**config.mk**
```make
export PLATFORM = asap7
export DESIGN_NAME = key_value_entry
export DESIGN_NICKNAME = d
export VERILOG_FILES = /design/src/rtl/key_entry_pkg.sv /design/src/rtl/key_press_filter.sv /design/src/rtl/key_value_entry.sv
export SDC_FILE = /design/constraint.sdc
export NUM_CORES = 1
export LEC_CHECK = 0
export BUFFER_PORTS_ARGS = -buffer_cell BUFx2_ASAP7_75t_R
export CELL_PAD_IN_SITES_DETAIL_PLACEMENT = 0
export CELL_PAD_IN_SITES_GLOBAL_PLACEMENT = 1
export CORE_ASPECT_RATIO = 1.75
export CORE_MARGIN = 1.2
export CORE_UTILIZATION = 30
export CORNER = TC
export CTS_BUF_LIST = BUFx4_ASAP7_75t_R
export CTS_CLUSTER_DIAMETER = 5
export DETAILED_ROUTE_END_ITERATION = 8
export GPL_ROUTABILITY_DRIVEN = 0
export PLACE_DENSITY_LB_ADDON = 0.12
export SETUP_SLACK_MARGIN = 30.0
export SLEW_MARGIN = 20
export SYNTH_ARGS = -nofsm -noshare
export SYNTH_HDL_FRONTEND = slang
export SYNTH_SLANG_ARGS = --single-unit
```
**constraint.sdc**
```tcl
# times in ps, capacitances in fF
create_clock -name clk -period 460 [get_ports clk]
set_input_delay 23 -clock clk [delete_from_list [all_inputs] [get_ports clk]]
set_output_delay 23 -clock clk [all_outputs]
set_load 10 [all_outputs]
```
**src/rtl/key_entry_pkg.sv**
```systemverilog
`default_nettype none
// ============================================================================
// Module   : key_entry_pkg
// Purpose  : Shared definitions for the front-panel operand entry block.
//            Contents: key index constants, the EDIT/PENDING state type,
//            the signed value limits and a ms-to-clock-cycles helper.
// Revision : 1.0 - initial release
// ============================================================================
package key_entry_pkg;

    // Index of each button within key_n
    localparam int KEY_INC    = 0;
    localparam int KEY_DEC    = 1;
    localparam int KEY_LOAD   = 2;
    localparam int KEY_COMMIT = 3;
    localparam int NUM_KEYS   = 4;

    // Entry states
    typedef enum logic [0:0] {
        EDIT    = 1'b0,
        PENDING = 1'b1
    } entry_state_e;

    // Saturation limits for the signed 8-bit edit value
    localparam logic signed [7:0] VALUE_MAX = 8'sd127;
    localparam logic signed [7:0] VALUE_MIN = -8'sd128;

    // Convert milliseconds to clock cycles.
    // 64-bit intermediate so 500 ms at 50 MHz does not overflow.
    // Never returns 0 so a degenerate configuration still yields a counter.
    function automatic int unsigned ms_to_cycles(input int unsigned ms,
                                                 input int unsigned clk_hz);
        logic [63:0] w_cycles;
        w_cycles = (64'(ms) * 64'(clk_hz)) / 64'd1000;
        if (w_cycles == 64'd0) begin
            w_cycles = 64'd1;
        end
        return 32'(w_cycles);
    endfunction

endpackage : key_entry_pkg
`default_nettype wire

```
**src/rtl/key_press_filter.sv**
```systemverilog
`default_nettype none
// ============================================================================
// Module   : key_press_filter
// Purpose  : One push-button conditioner: 2-flop synchroniser, resettable
//            debounce counter and a 1-cycle press pulse on the debounced
//            released->pressed edge. Release produces no pulse.
// Ports    : clk          in  clock, rising edge
//            rst_n        in  synchronous reset, active-low
//            key_n        in  raw button, active-low, asynchronous
//            pressed      out debounced level, 1 = pressed
//            press_pulse  out 1-cycle pulse when the debounced level presses
// Revision : 1.0 - initial release
// ============================================================================
module key_press_filter #(
    parameter int DEBOUNCE_CYCLES = 3
) (
    input  logic clk,
    input  logic rst_n,
    input  logic key_n,
    output logic pressed,
    output logic press_pulse
);

    localparam int c_CNT_W = (DEBOUNCE_CYCLES > 1) ? $clog2(DEBOUNCE_CYCLES) : 1;
    localparam logic [c_CNT_W-1:0] c_CNT_LAST = c_CNT_W'(DEBOUNCE_CYCLES - 1);

    logic               r_sync1;
    logic               r_sync2;
    logic               r_pressed;
    logic               r_pulse;
    logic [c_CNT_W-1:0] r_cnt;

    logic w_raw_pressed;
    logic w_disagree;
    logic w_toggle;

    assign w_raw_pressed = ~r_sync2;
    assign w_disagree    = w_raw_pressed ^ r_pressed;
    // The level flips on the DEBOUNCE_CYCLES-th consecutive disagreeing cycle
    assign w_toggle      = w_disagree && (r_cnt == c_CNT_LAST);

    always_ff @(posedge clk) begin
        if (!rst_n) begin
            // Synchroniser preset to the released (high) level
            r_sync1   <= 1'b1;
            r_sync2   <= 1'b1;
            r_pressed <= 1'b0;
            r_pulse   <= 1'b0;
            r_cnt     <= '0;
        end else begin
            r_sync1 <= key_n;
            r_sync2 <= r_sync1;
            r_pulse <= w_toggle && !r_pressed;
            if (!w_disagree) begin
                r_cnt <= '0;
            end else if (w_toggle) begin
                r_cnt     <= '0;
                r_pressed <= ~r_pressed;
            end else begin
                r_cnt <= r_cnt + 1'b1;
            end
        end
    end

    assign pressed     = r_pressed;
    assign press_pulse = r_pulse;

endmodule : key_press_filter
`default_nettype wire

```
**src/rtl/key_value_entry.sv**
```systemverilog
`default_nettype none
// ============================================================================
// Module   : key_value_entry
// Purpose  : Front-panel operand entry. Debounces 4 active-low buttons,
//            edits a signed 8-bit value (inc/dec saturating, load from
//            switches) and hands committed values out over valid/ready.
//            Optional feature macro: AUTO_REPEAT_EN (inc/dec auto-repeat).
// Ports    : clk        in  1  clock, rising edge
//            rst_n      in  1  synchronous reset, active-low
//            key_n      in  4  raw buttons, active-low: inc, dec, load, commit
//            sw         in  8  switch value, asynchronous
//            value      out 8  signed current edit value
//            disp_en    out 1  1 in EDIT, blinks at 2 Hz in PENDING
//            out_data   out 8  committed value, stable while out_valid
//            out_valid  out 1  committed value available
//            out_ready  in  1  consumer accepts on out_valid & out_ready
// Revision : 1.0 - initial release
// ============================================================================
module key_value_entry
    import key_entry_pkg::*;
#(
    parameter int CLK_HZ          = 50_000_000,
    parameter int DEBOUNCE_MS     = 30,
    parameter int REPEAT_DELAY_MS = 500,
    parameter int REPEAT_RATE_MS  = 100
) (
    input  logic       clk,
    input  logic       rst_n,
    input  logic [3:0] key_n,
    input  logic [7:0] sw,
    output logic [7:0] value,
    output logic       disp_en,
    output logic [7:0] out_data,
    output logic       out_valid,
    input  logic       out_ready
);

    localparam logic [0:0] c_ST_EDIT    = EDIT;
    localparam logic [0:0] c_ST_PENDING = PENDING;

    localparam int unsigned c_DEB_CYCLES   = ms_to_cycles(DEBOUNCE_MS, CLK_HZ);
    localparam int unsigned c_BLINK_CYCLES = ms_to_cycles(250, CLK_HZ);
    localparam int          c_BLINK_W      = $clog2(c_BLINK_CYCLES + 1);
    localparam logic [c_BLINK_W-1:0] c_BLINK_LAST = c_BLINK_W'(c_BLINK_CYCLES - 1);

    // ------------------------------------------------------------------
    // Button conditioning
    // ------------------------------------------------------------------
    logic [NUM_KEYS-1:0] w_pressed;
    logic [NUM_KEYS-1:0] w_pulse;

    generate
        for (genvar gi = 0; gi < NUM_KEYS; gi++) begin : g_key
            key_press_filter #(
                .DEBOUNCE_CYCLES (int'(c_DEB_CYCLES))
            ) u_filter (
                .clk         (clk),
                .rst_n       (rst_n),
                .key_n       (key_n[gi]),
                .pressed     (w_pressed[gi]),
                .press_pulse (w_pulse[gi])
            );
        end
    endgenerate

    // Switch synchroniser
    logic [7:0] r_sw_meta;
    logic [7:0] r_sw_sync;

    always_ff @(posedge clk) begin
        if (!rst_n) begin
            r_sw_meta <= '0;
            r_sw_sync <= '0;
        end else begin
            r_sw_meta <= sw;
            r_sw_sync <= r_sw_meta;
        end
    end

    logic [0:0]        r_state;
    logic signed [7:0] r_value;
    logic [7:0]        r_out_data;
    logic              r_out_valid;
    logic              r_disp_en;
    logic [c_BLINK_W-1:0] r_blink_cnt;

    // ------------------------------------------------------------------
    // Auto-repeat generator
    // ------------------------------------------------------------------
    logic w_rep_inc;
    logic w_rep_dec;

`ifdef AUTO_REPEAT_EN
    localparam int unsigned c_DELAY_CYCLES = ms_to_cycles(REPEAT_DELAY_MS, CLK_HZ);
    localparam int unsigned c_RATE_CYCLES  = ms_to_cycles(REPEAT_RATE_MS, CLK_HZ);
    localparam int unsigned c_REP_MAX      = (c_DELAY_CYCLES > c_RATE_CYCLES) ?
                                             c_DELAY_CYCLES : c_RATE_CYCLES;
    localparam int          c_REP_W        = $clog2(c_REP_MAX + 1);
    localparam logic [c_REP_W-1:0] c_DELAY_LAST = c_REP_W'(c_DELAY_CYCLES - 1);
    localparam logic [c_REP_W-1:0] c_RATE_LAST  = c_REP_W'(c_RATE_CYCLES - 1);

    logic [c_REP_W-1:0] r_rep_cnt;
    logic               r_rep_first;
    logic               w_rep_held;
    logic               w_rep_restart;
    logic               w_rep_fire;

    assign w_rep_held    = (r_state == c_ST_EDIT) &&
                           (w_pressed[KEY_INC] || w_pressed[KEY_DEC]);
    // A fresh inc/dec press re-arms the initial delay
    assign w_rep_restart = w_pulse[KEY_INC] || w_pulse[KEY_DEC];
    assign w_rep_fire    = w_rep_held && !w_rep_restart &&
                           (r_rep_first ? (r_rep_cnt == c_DELAY_LAST)
                                        : (r_rep_cnt == c_RATE_LAST));

    always_ff @(posedge clk) begin
        if (!rst_n) begin
            r_rep_cnt   <= '0;
            r_rep_first <= 1'b1;
        end else if (!w_rep_held || w_rep_restart) begin
            r_rep_cnt   <= '0;
            r_rep_first <= 1'b1;
        end else if (w_rep_fire) begin
            r_rep_cnt   <= '0;
            r_rep_first <= 1'b0;
        end else begin
            r_rep_cnt <= r_rep_cnt + 1'b1;
        end
    end

    // Holding both buttons repeats inc only
    assign w_rep_inc = w_rep_fire && w_pressed[KEY_INC];
    assign w_rep_dec = w_rep_fire && !w_pressed[KEY_INC];
`else
    localparam int c_unused_rep_ms = REPEAT_DELAY_MS + REPEAT_RATE_MS;
    assign w_rep_inc = 1'b0;
    assign w_rep_dec = 1'b0;
`endif

    // Debounced levels of load/commit (and inc/dec without repeat) are not needed
    logic w_unused_pressed;
    assign w_unused_pressed = ^w_pressed;

    // ------------------------------------------------------------------
    // Action arbiter: commit > load > inc > dec, EDIT only
    // ------------------------------------------------------------------
    logic w_edit;
    logic w_inc_req;
    logic w_dec_req;
    logic w_do_commit;
    logic w_do_load;
    logic w_do_inc;
    logic w_do_dec;

    assign w_edit      = (r_state == c_ST_EDIT);
    assign w_inc_req   = w_pulse[KEY_INC] || w_rep_inc;
    assign w_dec_req   = w_pulse[KEY_DEC] || w_rep_dec;
    assign w_do_commit = w_edit && w_pulse[KEY_COMMIT];
    assign w_do_load   = w_edit && !w_pulse[KEY_COMMIT] && w_pulse[KEY_LOAD];
    assign w_do_inc    = w_edit && !w_pulse[KEY_COMMIT] && !w_pulse[KEY_LOAD] && w_inc_req;
    assign w_do_dec    = w_edit && !w_pulse[KEY_COMMIT] && !w_pulse[KEY_LOAD] &&
                         !w_inc_req && w_dec_req;

    // Saturating value register
    always_ff @(posedge clk) begin
        if (!rst_n) begin
            r_value <= '0;
        end else if (w_do_load) begin
            r_value <= $signed(r_sw_sync);
        end else if (w_do_inc) begin
            if (r_value != VALUE_MAX) begin
                r_value <= r_value + 8'sd1;
            end
        end else if (w_do_dec) begin
            if (r_value != VALUE_MIN) begin
                r_value <= r_value - 8'sd1;
            end
        end
    end

    // ------------------------------------------------------------------
    // Handshake FSM and display blink
    // ------------------------------------------------------------------
    always_ff @(posedge clk) begin
        if (!rst_n) begin
            r_state     <= c_ST_EDIT;
            r_out_data  <= '0;
            r_out_valid <= 1'b0;
            r_disp_en   <= 1'b1;
            r_blink_cnt <= '0;
        end else begin
            case (r_state)
                c_ST_EDIT: begin
                    r_disp_en   <= 1'b1;
                    r_blink_cnt <= '0;
                    if (w_do_commit) begin
                        r_out_data  <= r_value;
                        r_out_valid <= 1'b1;
                        r_state     <= c_ST_PENDING;
                    end
                end
                c_ST_PENDING: begin
                    if (r_out_valid && out_ready) begin
                        r_out_valid <= 1'b0;
                        r_disp_en   <= 1'b1;
                        r_blink_cnt <= '0;
                        r_state     <= c_ST_EDIT;
                    end else if (r_blink_cnt == c_BLINK_LAST) begin
                        r_blink_cnt <= '0;
                        r_disp_en   <= ~r_disp_en;
                    end else begin
                        r_blink_cnt <= r_blink_cnt + 1'b1;
                    end
                end
                default: begin
                    r_state <= c_ST_EDIT;
                end
            endcase
        end
    end

    assign value     = r_value;
    assign disp_en   = r_disp_en;
    assign out_data  = r_out_data;
    assign out_valid = r_out_valid;

endmodule : key_value_entry
`default_nettype wire

```
# Yosys cells after proc, flatten, opt, wreduce, memory -nomap -nowiden

Index checks and enable logic that the tools add are counted.

Word-level logic and storage cells: 118
Register bits: 159

Reduce and logical (&&, ||, !) cells: 36
Bitwise operators: 19
Add/subtract/negate cells: 7
Mux-type cells: 17
Equality and inequality tests: 11

Operators with widths:

| cell                                                                | number |
|---|---|
| 21-bit by 1-bit adder with 21-bit output (second input constant)    | 4 |
| 21-bit equality test (second input constant)                        | 4 |
| 24-bit two-way mux                                                  | 2 |
| 24-bit one-hot mux with 2 select lines                              | 1 |
| 8-bit two-way mux                                                   | 5 |
| 24-bit by 1-bit adder with 24-bit output (second input constant)    | 1 |
| 24-bit equality test (second input constant)                        | 1 |
| 1-bit logical AND                                                   | 16 |
| 8-bit != test (second input constant)                               | 2 |
| 1-bit NOT                                                           | 15 |
| 2-bit AND reduction                                                 | 6 |
| 3-bit OR reduction                                                  | 4 |
| 8-bit by 2-bit adder with 8-bit output (second input constant)      | 1 |
| 8-bit by 2-bit subtractor with 8-bit output (second input constant) | 1 |
| 1-bit zero test                                                     | 7 |
| 1-bit two-way mux                                                   | 6 |
| 1-bit one-hot mux with 2 select lines                               | 3 |
| 3-bit nonzero test                                                  | 2 |
| 2-bit by 1-bit != test with 1-bit output (second input constant)    | 2 |
| 1-bit bitwise XOR                                                   | 4 |
| 3-bit by 1-bit != test with 1-bit output (second input constant)    | 1 |
| 3-bit by 2-bit != test with 1-bit output (second input constant)    | 1 |
| 3-bit AND reduction                                                 | 1 |

# Depth between registers and ports, before layout

Gate-level depths: netlist of run 1.

Depth after elaboration: 8
Depth in mapped cells: 10

# Modules after synthesis

From an unflattened synthesis of run 1, not the netlist that was laid out.

Cell total of the unflattened synthesis: 755
Area, all modules: 101.346 um^2

Modules (own cells, without submodules):

| module           | instances | area an instance (um^2) | sequential area each (um^2) | cells each |
|---|---|---|---|---|
| key_press_filter | 4         | 15.615                  | 7.290                       | 115 |
| key_value_entry  | 1         | 38.885                  | 17.204                      | 295 |

# Least setup slack after synthesis of run 1

Ideal clock, no wire load.

Path kind: register -> register
Start: reg g_key[3].u_filter.r_cnt[0]
End: reg g_key[3].u_filter.r_cnt[20]
Path slack: 97.1 ps
Data arrival time: 348.0 ps
Period minus slack after synthesis: 362.9 ps
Buffers on the path: 0
Cell stages (with the launch flop): 7
Setup time: 14.9 ps
Cell sequence: DFFHQNx1 -> OR5x1 -> OR4x1 -> OR4x1 -> OR5x1 -> XOR2x2 -> AND2x4

Cells in the longest elaborated chain, start to end: 3

RTL lines:

| what                                                                                             | RTL line               | text |
|---|---|---|
| start: declaration                                                                               | key_press_filter.sv:31 | `logic [c_CNT_W-1:0] r_cnt;` |
| start signal: assignment                                                                         | key_press_filter.sv:60 | `r_cnt <= r_cnt + 1'b1;` |
| parallel branches: the longest is 3 deep, another holds 21-bit by 1-bit adder with 21-bit output | n/a                    |  |

Parallel ways; which one is timed is not known.
A chain may end at the register's enable or synchronous reset.

# Worst setup path after layout of run 1

Start: reg g_key[2].u_filter.r_pulse
End: reg r_value[6] (netlist: value[6])

Cells in the longest elaborated chain, start to end: 6

RTL lines:

| what                          | RTL line                                       | text |
|---|---|---|
| start: declaration            | key_press_filter.sv:30                         | `logic r_pulse;` |
| start signal: assignment      | key_press_filter.sv:53                         | `r_pulse <= w_toggle && !r_pressed;` |
| 1-bit zero test               | key_value_entry.sv:160, key_value_entry.sv:161 |  |
| 1-bit logical AND             | key_value_entry.sv:160, key_value_entry.sv:161 |  |
| 1-bit logical AND             | key_value_entry.sv:161                         | `assign w_do_dec = w_edit && !w_pulse[KEY_COMMIT] && !w_pulse[KEY_LOAD] &&` |
| 1-bit logical AND             | key_value_entry.sv:162                         | `!w_inc_req && w_dec_req;` |
| 3-bit nonzero test (no line)  | n/a                                            |  |
| 3-bit AND reduction (no line) | n/a                                            |  |
| end signal: assignment        | key_value_entry.sv:169                         | `r_value <= $signed(r_sw_sync);` |
| end signal: assignment        | key_value_entry.sv:172                         | `r_value <= r_value + 8'sd1;` |
| end signal: assignment        | key_value_entry.sv:176                         | `r_value <= r_value - 8'sd1;` |
| end: declaration              | key_value_entry.sv:81                          | `logic signed [7:0] r_value;` |

Parallel ways exist; a longest one is shown, timed or not.

==> out/metrics.cfg, run 1 <==
[finish]
fill_cells=1521
drive_above_1_share_pct=30.4
diodes=0
syn2layout_area_growth_pct=11.5
nNetsFinal=785

[grt]
grtUsagem2_pct=10.5
grt_first_pass_wirelength_mm=2.89
m3_usage_pct=11.3
grt_use_m4_pct=1.83
grt_max_degree=37
grt_pass1_vias=6069
gr-max-usage-layer=M3
grt_overflow=0
track_usage_pct=5.23

[worst_setup_path]
endpoint_kind=flip-flop
cp.arrival_ps=472
crit_path_max_fanout=11
critPathLaunchType=flip-flop
cp_data_required_time_ps=534
worstSetupPathType=flip-flop to flip-flop

[route]
vias=6104
drtIter0Drc=97
routedWlPerCell_um=1.81
vias_per_cell=6.38
dr.pass1.iters=2
drcViolationCount=0
wirelength_mm=1.73
ant_nets=0

[timing]
setup_tns_ps=0
hold_viol=0
holdWs_ps=11.5
drv_slew=0
fmax_ghz=2.52
setup_viol=0
period_share_pct=86.4
slew_headroom_pct=51.8
worst_pin_slew_ps=154
skew_ps=5.62
period_needed_ps=397
grt_setup_unrepaired=false

[die]
pin_count=33
core_um2=320
dieWidth_um=16.1
initial_core_util_pct=30.6
die_area_um2=422
die_h_um=26.3
row_count=87

[power_and_ir_drop]
finalPower_uw=653
power_frac_clock_pct=34.6
powerDensity_mw_per_mm2=5980
seqPwrFrac_pct=62.8
peakVddDrop_mv=1.67
power.internal_uw=498
pwr-share-comb_pct=2.6
cellLeakagePower_uw=0.0983
p_switching_uw=156
swShare_pct=23.8

[placement]
hpwl_mm=1.25
numPortBuffers=32

[status]
status=finished clean

[cts]
cts_buffer_depth=2
cts_sinks=159
cts-root-buf=BUFx4
h-tree-depth=4
clkLatencyLatePin_ps=78
cts_buffers=17
tritoncts=built
clk_pin_slew_ps=27
ctsResizeCount=0

[synthesis]
ys_seq_elements=159
syn_area_um2=97.9
yosysTopAreaCell=DFFHQNx1
synthCells=703
synth-seq-area-share_pct=47.3
synth_area_leaders=DFFHQNx1, AND3x1, NAND2x1
syn_avg_cell_area_um2=0.139
yosysWarnings=1
synth_cell_type_count=30
synthDominantCellAreaShare_pct=47.3
synth_nets=719

[flow_run]
cap_violations=0

[hold_path]
hold_class=primary input to flip-flop

layout by cell type (no fill, tap or decap):
| cell | n |
|---|---|
| BUFx4 | 18 |
| AND4x1 | 9 |
| OAI21x1 | 19 |
| XNOR2x1 | 1 |
| OR4x1 | 28 |
| BUFx2 | 72 |
| AO22x1 | 1 |
| OR5x1 | 16 |
| AND3x1 | 89 |
| NAND2x1 | 84 |
| DFFHQNx1 | 159 |
| OA211x2 | 15 |
| AOI211x1 | 2 |
| AND5x1 | 2 |
| XOR2x2 | 23 |
| AO31x2 | 1 |
| OR2x2 | 35 |
| OA21x2 | 5 |
| INVx4 | 3 |
| NOR3x1 | 4 |
| AND2x2 | 38 |
| XNOR2x2 | 13 |
| AO32x1 | 2 |
| FAx1 | 1 |
| BUFx3 | 3 |
| AO221x1 | 4 |
| NOR2x1 | 15 |
| AND2x4 | 1 |
| INVx3 | 3 |
| OR3x1 | 59 |
| INVx1 | 40 |
| AOI21x1 | 5 |
| AO21x1 | 4 |
| INVx2 | 8 |
worst paths after layout:
kind	slack (ps)	end	depth (start not counted)	start
worst max-delay path	63	value[6]$_SDFFE_PN0P_	10	g_key[2].u_filter.press_pulse$_SDFF_PN0_
worst min-delay path	12	r_sw_meta[2]$_SDFF_PN0_	5	sw[2]
worst max register to register	63	value[6]$_SDFFE_PN0P_	10	g_key[2].u_filter.press_pulse$_SDFF_PN0_
worst min register to register	44	g_key[0].u_filter.r_sync2$_SDFF_PN1_	1	g_key[0].u_filter.r_sync1$_SDFF_PN1_
timing repair:
item / CTS / global route
hold buffers: 40 / 0
endpoints found under the hold margin: 16 / 0
endpoints found under the setup margin: 0 / 0
setup buffers: 0 / 0
through the flow:
step / utilization (%) / area (um2) / cells / setup slack, ps
floorplan: - / 97.9 / 703 / 97.1
global placement: 32.4 / 104 / 884 / 78.1
detailed placement: 32.4 / 104 / 884 / 71.2
CTS: 34.2 / 109 / 956 / 64.7
global route: 34.2 / 109 / 956 / 47.6
finish: 34.2 / 109 / 956 / 62.6
cell type report:
| class | instances | area [um2] | share of cell area [%] |
|---|---|---|---|
| multi-input cells | 476 | 47.7 | 43.7 |
| flip-flops and latches | 159 | 46.4 | 42.4 |
| repair buffers | 75 | 5.51 | 5.05 |
| well taps | 174 | 5.07 | 4.64 |
| clock buffers | 18 | 1.84 | 1.68 |
| inverters | 40 | 1.75 | 1.60 |
| clock inverters | 14 | 0.948 | 0.868 |
Yosys cell counts:
cell and number:
NOR2x1 15, OR5x1 16, AO31x2 1, INVx1 40, NOR3x1 4, XNOR2x2 13, FAx1 1, AND2x4 1
AOI211x1 2, DFFHQNx1 159, AND3x1 89, OA211x2 15, AO22x1 1, XOR2x2 23, AND4x1 9, BUFx2 26
OAI21x1 19, AND2x2 38, AND5x1 2, AO221x1 4, BUFx3 2, AOI21x1 5, OA21x2 5, OR3x1 59
XNOR2x1 1, OR4x1 28, OR2x2 35, AO21x1 4, AO32x1 2, NAND2x1 84
critical path, cell delays in order (launching register included):
cell	delay, ps
DFFHQNx1	60
INVx1	43
OR3x1	35
INVx1	35
FAx1	48
INVx1	25
OR4x1	41
AND2x2	24
OA21x2	24
OR3x1	28
AO32x1	30
metal layers:
layer,vias up,wire length [um]
M7,-,0
M6,0,0
M5,0,37
M4,27,90
M3,200,929
M2,3328,676
M1,2549,-
power by group through the flow:
| stage | logic, uW | clock network, uW | registers (uW) |
|---|---|---|---|
| after floorplan | 9.12 | 0 | 428 |
| after global placement | 11.7 | 0 | 428 |
| after detailed placement | 11.8 | 0 | 428 |
| after CTS | 17.3 | 234 | 410 |
| after global routing | 18.2 | 246 | 410 |
| final | 17.0 | 226 | 410 |
cell families (layout without fill, tap and decap cells):
logic type               Yosys count  after routing  synth area share (%)
buffers and inverters             68            147                  3.90
adder cells (fa/ha/maj)            1              1                 0.208
XOR/XNOR                          37             37                  6.07
AND/OR/NAND/NOR                  380            380                  35.4
flip-flops                       159            159                  47.3
AO/OA/AOI/OAI                     58             58                  7.09
registers in the layout, summed over array words and instances, names as in the netlist:
register and cells:
g_key.u_filter.r_sync2 4, g_key.u_filter.r_cnt 84, r_blink_cnt 24, value 8, r_sw_sync 8, disp_en 1, out_valid 1, g_key.u_filter.press_pulse 4
g_key.u_filter.pressed 4, r_sw_meta 8, r_state 1, g_key.u_filter.r_sync1 4, out_data 8
Power figures use the tool's default switching activity.
==> inputs of run 2 (changes only) <==
PLACE_DENSITY = 0.52   (was not set)
PLACE_DENSITY_LB_ADDON = not set   (was 0.12)
==> run 2 against run 1 <==
  * Setup slack gained 9.5 ps
  * Maximum frequency grew 2.5%
  * Critical path depth shrank 4
  * Design area is essentially flat
  * Largest cell class unchanged
==> out/metrics.cfg, run 2 (synthesized netlist as in run 1, its figures left out) <==
[timing]
setup_viol=0  ; unchanged
fmax_ghz=2.58  ; was 2.52 GHz
hold_viol=0  ; unchanged
skew_ps=5.33  ; was 5.62 ps
grt_setup_unrepaired=false  ; unchanged
period_share_pct=84.3  ; was 86.4%
worst_slack_ps=72.1  ; was 62.6 ps
period_needed_ps=388  ; was 397 ps
worst_pin_slew_ps=150  ; was 154 ps
slew_headroom_pct=53.2  ; was 51.8%
setup_tns_ps=0  ; unchanged
drv_slew=0  ; unchanged

[worst_setup_path]
endpoint_kind=flip-flop  ; unchanged
worstSetupPathType=flip-flop to flip-flop  ; unchanged
critPathLaunchType=flip-flop  ; unchanged
worst-r2r-setup-slack_ps=72  ; was 63 ps
crit_path_max_fanout=7  ; was 11
cp_data_required_time_ps=524  ; was 534 ps
cp.arrival_ps=452  ; was 472 ps

[finish]
mostFrequentLayoutCells=DFFHQNx1, AND3x1, NAND2x1  ; unchanged
utilization_pct=34.2  ; about the same
nNetsFinal=787  ; was 785
syn2layout_area_growth_pct=11.6  ; was 11.5%
largest_register_ffs=84  ; unchanged
diodes=0  ; unchanged
mostFrequentLayoutCell=DFFHQNx1  ; unchanged
max_flop_register=g_key.u_filter.r_cnt  ; unchanged
fill_cells=1493  ; was 1,521
drive_above_1_share_pct=30.3  ; was 30.4%
reg_top3=g_key.u_filter.r_cnt: 84 flops, r_blink_cnt: 24 flops  ; unchanged

[placement]
hpwl_mm=1.22  ; was 1.25 mm
numPortBuffers=32  ; unchanged
dp_slack_ps=72.5  ; was 71.2 ps

[die]
initial_core_util_pct=30.6  ; unchanged
die_area_um2=422  ; unchanged
die_h_um=26.3  ; unchanged
dieWidth_um=16.1  ; unchanged
row_count=87  ; unchanged
pin_count=33  ; unchanged
core_um2=320  ; unchanged

[power_and_ir_drop]
peakVddDrop_mv=1.57  ; was 1.67 mV
cellLeakagePower_uw=0.0984  ; was 0.0983 uW
finalPower_uw=650  ; was 653 uW
powerDensity_mw_per_mm2=5950  ; was 5980 mW/mm2

[route]
routedWlPerCell_um=1.76  ; was 1.81 um
drcViolationCount=0  ; unchanged
wirelength_mm=1.68  ; was 1.73 mm
ant_nets=0  ; unchanged
dr.pass1.iters=4  ; was 2
vias=6071  ; was 6,104
drtIter0Drc=153  ; was 97
vias_per_cell=6.36  ; was 6.38

[cts]
ctsResizeCount=0  ; unchanged
cts_buffer_depth=2  ; unchanged
cts-root-buf=BUFx4  ; unchanged
h-tree-depth=4  ; unchanged
cts_sinks=159  ; unchanged
cts_buffers=17  ; unchanged
clk_pin_slew_ps=25  ; was 27 ps
clkLatencyLatePin_ps=77  ; was 78 ps
tritoncts=built  ; unchanged

[grt]
grt_max_degree=30  ; was 37
grt_overflow=0  ; unchanged
track_usage_pct=4.99  ; was 5.23%
grt_pass1_vias=6095  ; was 6,069
grt_first_pass_wirelength_mm=2.78  ; was 2.89 mm

[hold_path]
hold_class=primary input to flip-flop  ; unchanged

[flow_run]
cap_violations=0  ; unchanged

[status]
status=finished clean  ; unchanged

[run 2: changes by cell type in the layout (fill, tap and decap cells not counted), sizes merged]
| cell | delta |
|---|---|
| INV | -5 |
| BUF | +4 |
[run 2: final timing paths]
kind,from,end,depth (start not counted)
setup reg to reg,g_key[3].u_filter.r_cnt[0]$_SDFF_PP0_,g_key[3].u_filter.r_cnt[20]$_SDFF_PP0_,6
setup / recovery,g_key[3].u_filter.r_cnt[0]$_SDFF_PP0_,g_key[3].u_filter.r_cnt[20]$_SDFF_PP0_,6
hold reg to reg,g_key[1].u_filter.r_sync1$_SDFF_PN1_,g_key[1].u_filter.r_sync2$_SDFF_PN1_,1
hold / removal,rst_n,g_key[3].u_filter.r_sync2$_SDFF_PN1_,4
[run 2: report_power, final]
| group | switching [uW] | leakage (uW) | internal (uW) |
|---|---|---|---|
| clock network | 138 | 0.00300 | 84.0 |
| registers | 1.70 | 0.0349 | 409 |
| logic | 7.83 | 0.0605 | 9.49 |
| total | 147 | 0.0984 | 502 |
[run 2: layout make-up]
type	count	area (um2)	area share (%)
clock inverters	9	0.612	0.560
clock buffers	20	2.04	1.87
inverters	40	1.75	1.60
flip-flops and latches	159	46.4	42.4
well taps	174	5.07	4.64
repair buffers	77	5.67	5.19
multi-input cells	476	47.7	43.7
[run 2: metal layers]
layer	wire (um)	GRT usage, %	vias up
M7	0	0	-
M6	0	0	0
M5	41	1.82	0
M4	66	1.46	33
M3	930	11.2	166
M2	642	9.55	3322
M1	-	-	2550
[run 2: per-stage QoR]
stage | cells | area, um2 | hold slack [ps]
global placement | 885 | 104 | 45.8
detailed placement | 885 | 104 | 45.9
CTS | 954 | 109 | 0.778
global route | 955 | 109 | 2.55
floorplan | 703 | 97.9 | 29.0
finish | 955 | 109 | 5.46
[run 2: repair_timing]
item                      4_1_cts  5_1_grt
hold buffers                   40        1
hold endpoints to repair       19        1
setup buffers                   0        0
[run 2: worst max-delay path: stages, from the launching register on]
cell      delay [ps]
DFFHQNx1          71
OR5x1             66
OR4x1             64
OR4x1             60
OR5x1             58
XOR2x2            38
AND2x4            18
==> inputs of run 3 (changes only) <==
ABC_AREA = 1   (was not set)
PLACE_DENSITY = 0.55   (was 0.52)
clock period = 340 ps   (was 460 ps; I/O delays follow)
==> run 3 against run 2 <==
  * Design area up 16%
  * Count of clock-buffer cells in the layout down 2
  * Combinational power up 64%
  * Worst hold slack better by 2.2 ps
  * Critical path type unchanged
  * Highest routed layer unchanged
==> out/metrics.cfg, run 3 <==
[cts]
h-tree-depth=4  ; unchanged
cts_buffers=17  ; unchanged
ctsResizeCount=0  ; unchanged
clk_pin_slew_ps=26  ; was 25 ps
clkLatencyLatePin_ps=79  ; was 77 ps
tritoncts=built  ; unchanged
cts_buffer_depth=2  ; unchanged
cts-root-buf=BUFx4  ; unchanged
cts_sinks=159  ; unchanged

[worst_setup_path]
r2r-start=g_key[2].u_filter.press_pulse$_SDFF_PN0_  ; was g_key[3].u_filter.r_cnt[0]$_SDFF_PP0_
crit_slowest_cell=DFFHQNx1  ; unchanged
worstSetupPathType=flip-flop to flip-flop  ; unchanged
cp.buffers_inverters=2  ; was 0
reg2reg_depth=11  ; was 6
cp-startpoint=g_key[2].u_filter.press_pulse$_SDFF_PN0_  ; was g_key[3].u_filter.r_cnt[0]$_SDFF_PP0_
cp.depth=11  ; was 6
crit_chain=BUFx3 > INVx2 > NOR2x1 > NAND2x1 > AOI21x1 > NOR2x1 > NAND2x1 > NAND2x1 > XOR2x1 > OAI22x1 > AOI21x1  ; was OR5x1 > OR4x1 > OR4x1 > OR5x1 > XOR2x2 > AND2x4
endpoint_kind=flip-flop  ; unchanged
critPathLaunchType=flip-flop  ; unchanged
slowest_delay_ps=68  ; was 71 ps
cp_data_required_time_ps=404  ; was 524 ps
critPathTopFamily=simple AND/OR/NAND/NOR gates  ; unchanged
crit_path_max_fanout=4  ; was 7
crit_top_cell=NAND2x1
cp.arrival_ps=362  ; was 452 ps

[hold_path]
hold_start=rst_n  ; unchanged
hold_depth=3  ; was 4
hold_class=primary input to flip-flop  ; unchanged

[finish]
nNetsFinal=1009  ; was 787
fill_cells=1827  ; was 1,493
mostFrequentLayoutCells=DFFHQNx1, INVx1, NAND2x1  ; was DFFHQNx1, AND3x1, NAND2x1
largest_register_ffs=84  ; unchanged
mostFrequentLayoutCell=DFFHQNx1  ; unchanged
syn2layout_area_growth_pct=13.4  ; was 11.6%
diodes=0  ; unchanged
utilization_pct=34.5  ; was 34.2%
max_flop_register=g_key.u_filter.r_cnt  ; unchanged
drive_above_1_share_pct=28.0  ; was 30.3%
instances_no_fill=1194  ; was 955
reg_top3=g_key.u_filter.r_cnt: 84 flops, r_blink_cnt: 24 flops  ; unchanged

[status]
status=finished clean  ; unchanged

[timing]
hold_viol=0  ; unchanged
drv_slew=0  ; unchanged
period_needed_ps=298  ; was 388 ps
worst_pin_slew_ps=86.8  ; was 150 ps
fmax_ghz=3.35  ; was 2.58 GHz
period_share_pct=87.7  ; was 84.3%
holdWs_ps=7.66  ; was 5.46 ps
setup_tns_ps=0  ; unchanged
setup_viol=0  ; unchanged
skew_ps=5.97  ; was 5.33 ps
grt_setup_unrepaired=true  ; was false
slew_headroom_pct=72.9  ; was 53.2%

[synthesis]
yosysWarnings=1  ; unchanged
synth-async-reset-ratio_pct=0  ; unchanged
synth_most_common_cell=DFFHQNx1  ; unchanged
synthFlopType=DFFHQNx1  ; unchanged
ys_seq_elements=159  ; unchanged
synth-seq-area-share_pct=41.4  ; was 47.3%
synthCells=885  ; was 703
synth_nets=901  ; was 719
synthDominantCellAreaShare_pct=41.4  ; was 47.3%
synth_area_leaders=DFFHQNx1, NAND2x1, AND3x1  ; was DFFHQNx1, AND3x1, NAND2x1
synth_cell_type_count=42  ; was 30
syn_avg_cell_area_um2=0.127  ; was 0.139 um2
yosysTopAreaCell=DFFHQNx1  ; unchanged
synth_common_cells=DFFHQNx1, INVx1, NAND2x1  ; was DFFHQNx1, AND3x1, NAND2x1
syn_area_um2=112  ; was 97.9 um2

[route]
wl_m3_mm=1.18  ; was 930 um
wirelength_mm=2.08  ; was 1.68 mm
top_layer_used=M5  ; unchanged
drcViolationCount=0  ; unchanged
drt-m2-wl_um=780  ; was 642 um
dr_wl_m4_um=72  ; was 66 um
ant_nets=0  ; unchanged
vias_per_cell=5.95  ; was 6.36
dr.pass1.iters=2  ; was 4
routedWlPerCell_um=1.74  ; was 1.76 um
vias=7101  ; was 6,071
drtIter0Drc=76  ; was 153

[placement]
hpwl_mm=1.58  ; was 1.22 mm
dp_cells=1106  ; was 885
numPortBuffers=32  ; unchanged

[power_and_ir_drop]
cellLeakagePower_uw=0.114  ; was 0.0984 uW
powerDensity_mw_per_mm2=7040  ; was 5950 mW/mm2
finalPower_uw=895  ; was 650 uW
peakVddDrop_mv=2.20  ; was 1.57 mV

[die]
die_h_um=28.0  ; was 26.3 um
core_um2=369  ; was 320 um2
dieWidth_um=17.0  ; was 16.1 um
die_area_um2=476  ; was 422 um2
pin_count=33  ; unchanged
row_count=94  ; was 87
initial_core_util_pct=30.4  ; was 30.6%

[grt]
track_usage_pct=5.52  ; was 4.99%
grt_pass1_vias=7039  ; was 6,095
grt_max_degree=25  ; was 30
grt_first_pass_wirelength_mm=3.37  ; was 2.78 mm
grt_overflow=0  ; unchanged

[flow_run]
cap_violations=0  ; unchanged

run 3: routing by layer:
layer	vias to the layer above	global-route usage, %
M4	30	1.42
M6	0	0
M2	3892	10.6
M5	0	1.79
M1	3053	-
M7	-	0
M3	126	12.7
run 3: cells by family (layout without fill, tap and decap cells):
group	count (synthesis)	after routing	share of synthesized area (%)
and+or+nand+nor	431	431	37.2
DFF	159	159	41.4
buffers and inverters	147	268	6.37
AOI/OAI and AO/OA	127	127	12.0
xor gates and xnor gates	20	20	2.93
adders and majority gates	1	1	0.182
run 3: worst min-delay path, cell delays in order:
cell	delay, ps
BUFx2	15
BUFx2	31
AND5x1	36
run 3: cell type report:
cell class / count / area [um2] / area share (%)
clock buffer: 18 / 1.84 / 1.44
inverter: 134 / 6.09 / 4.79
timing repair buffer: 102 / 7.76 / 6.10
multi-input combinational: 579 / 58.6 / 46.1
clock inverter: 14 / 0.991 / 0.780
tap: 188 / 5.48 / 4.31
sequential: 159 / 46.4 / 36.5
run 3: per-stage QoR:
step | cell area (um2) | worst slack (ps)
6_report | 127 | 41.8
5_1_grt | 127 | 27.4
4_1_cts | 126 | 33.0
3_5_place_dp | 120 | 29.5
3_3_place_gp | 120 | 30.2
2_1_floorplan | 112 | 39.8
run 3: path summary, 6_finish.rpt:
kind                                                                  to  slack, ps
worst max register to register                     value[5]$_SDFFE_PN0P_         42
worst min-delay path            g_key[1].u_filter.press_pulse$_SDFF_PN0_          8
worst min register to register      g_key[0].u_filter.r_sync2$_SDFF_PN1_         44
worst max-delay path                               value[5]$_SDFFE_PN0P_         42
run 3: repair_timing:
item | 4_1_cts | 5_1_grt
gates cloned | 0 | 0
setup endpoints to repair | 1 | 7
hold endpoints to repair | 20 | 2
setup buffers | 1 | 7
hold buffers | 46 | 2
pin swaps | 0 | 3
run 3: report_power, final:
part,leakage [uW],switching (uW),total [uW],internal (uW)
clock network,0.00317,202,311,109
registers,0.0349,2.05,555,553
logic,0.0763,13.1,28.5,15.4
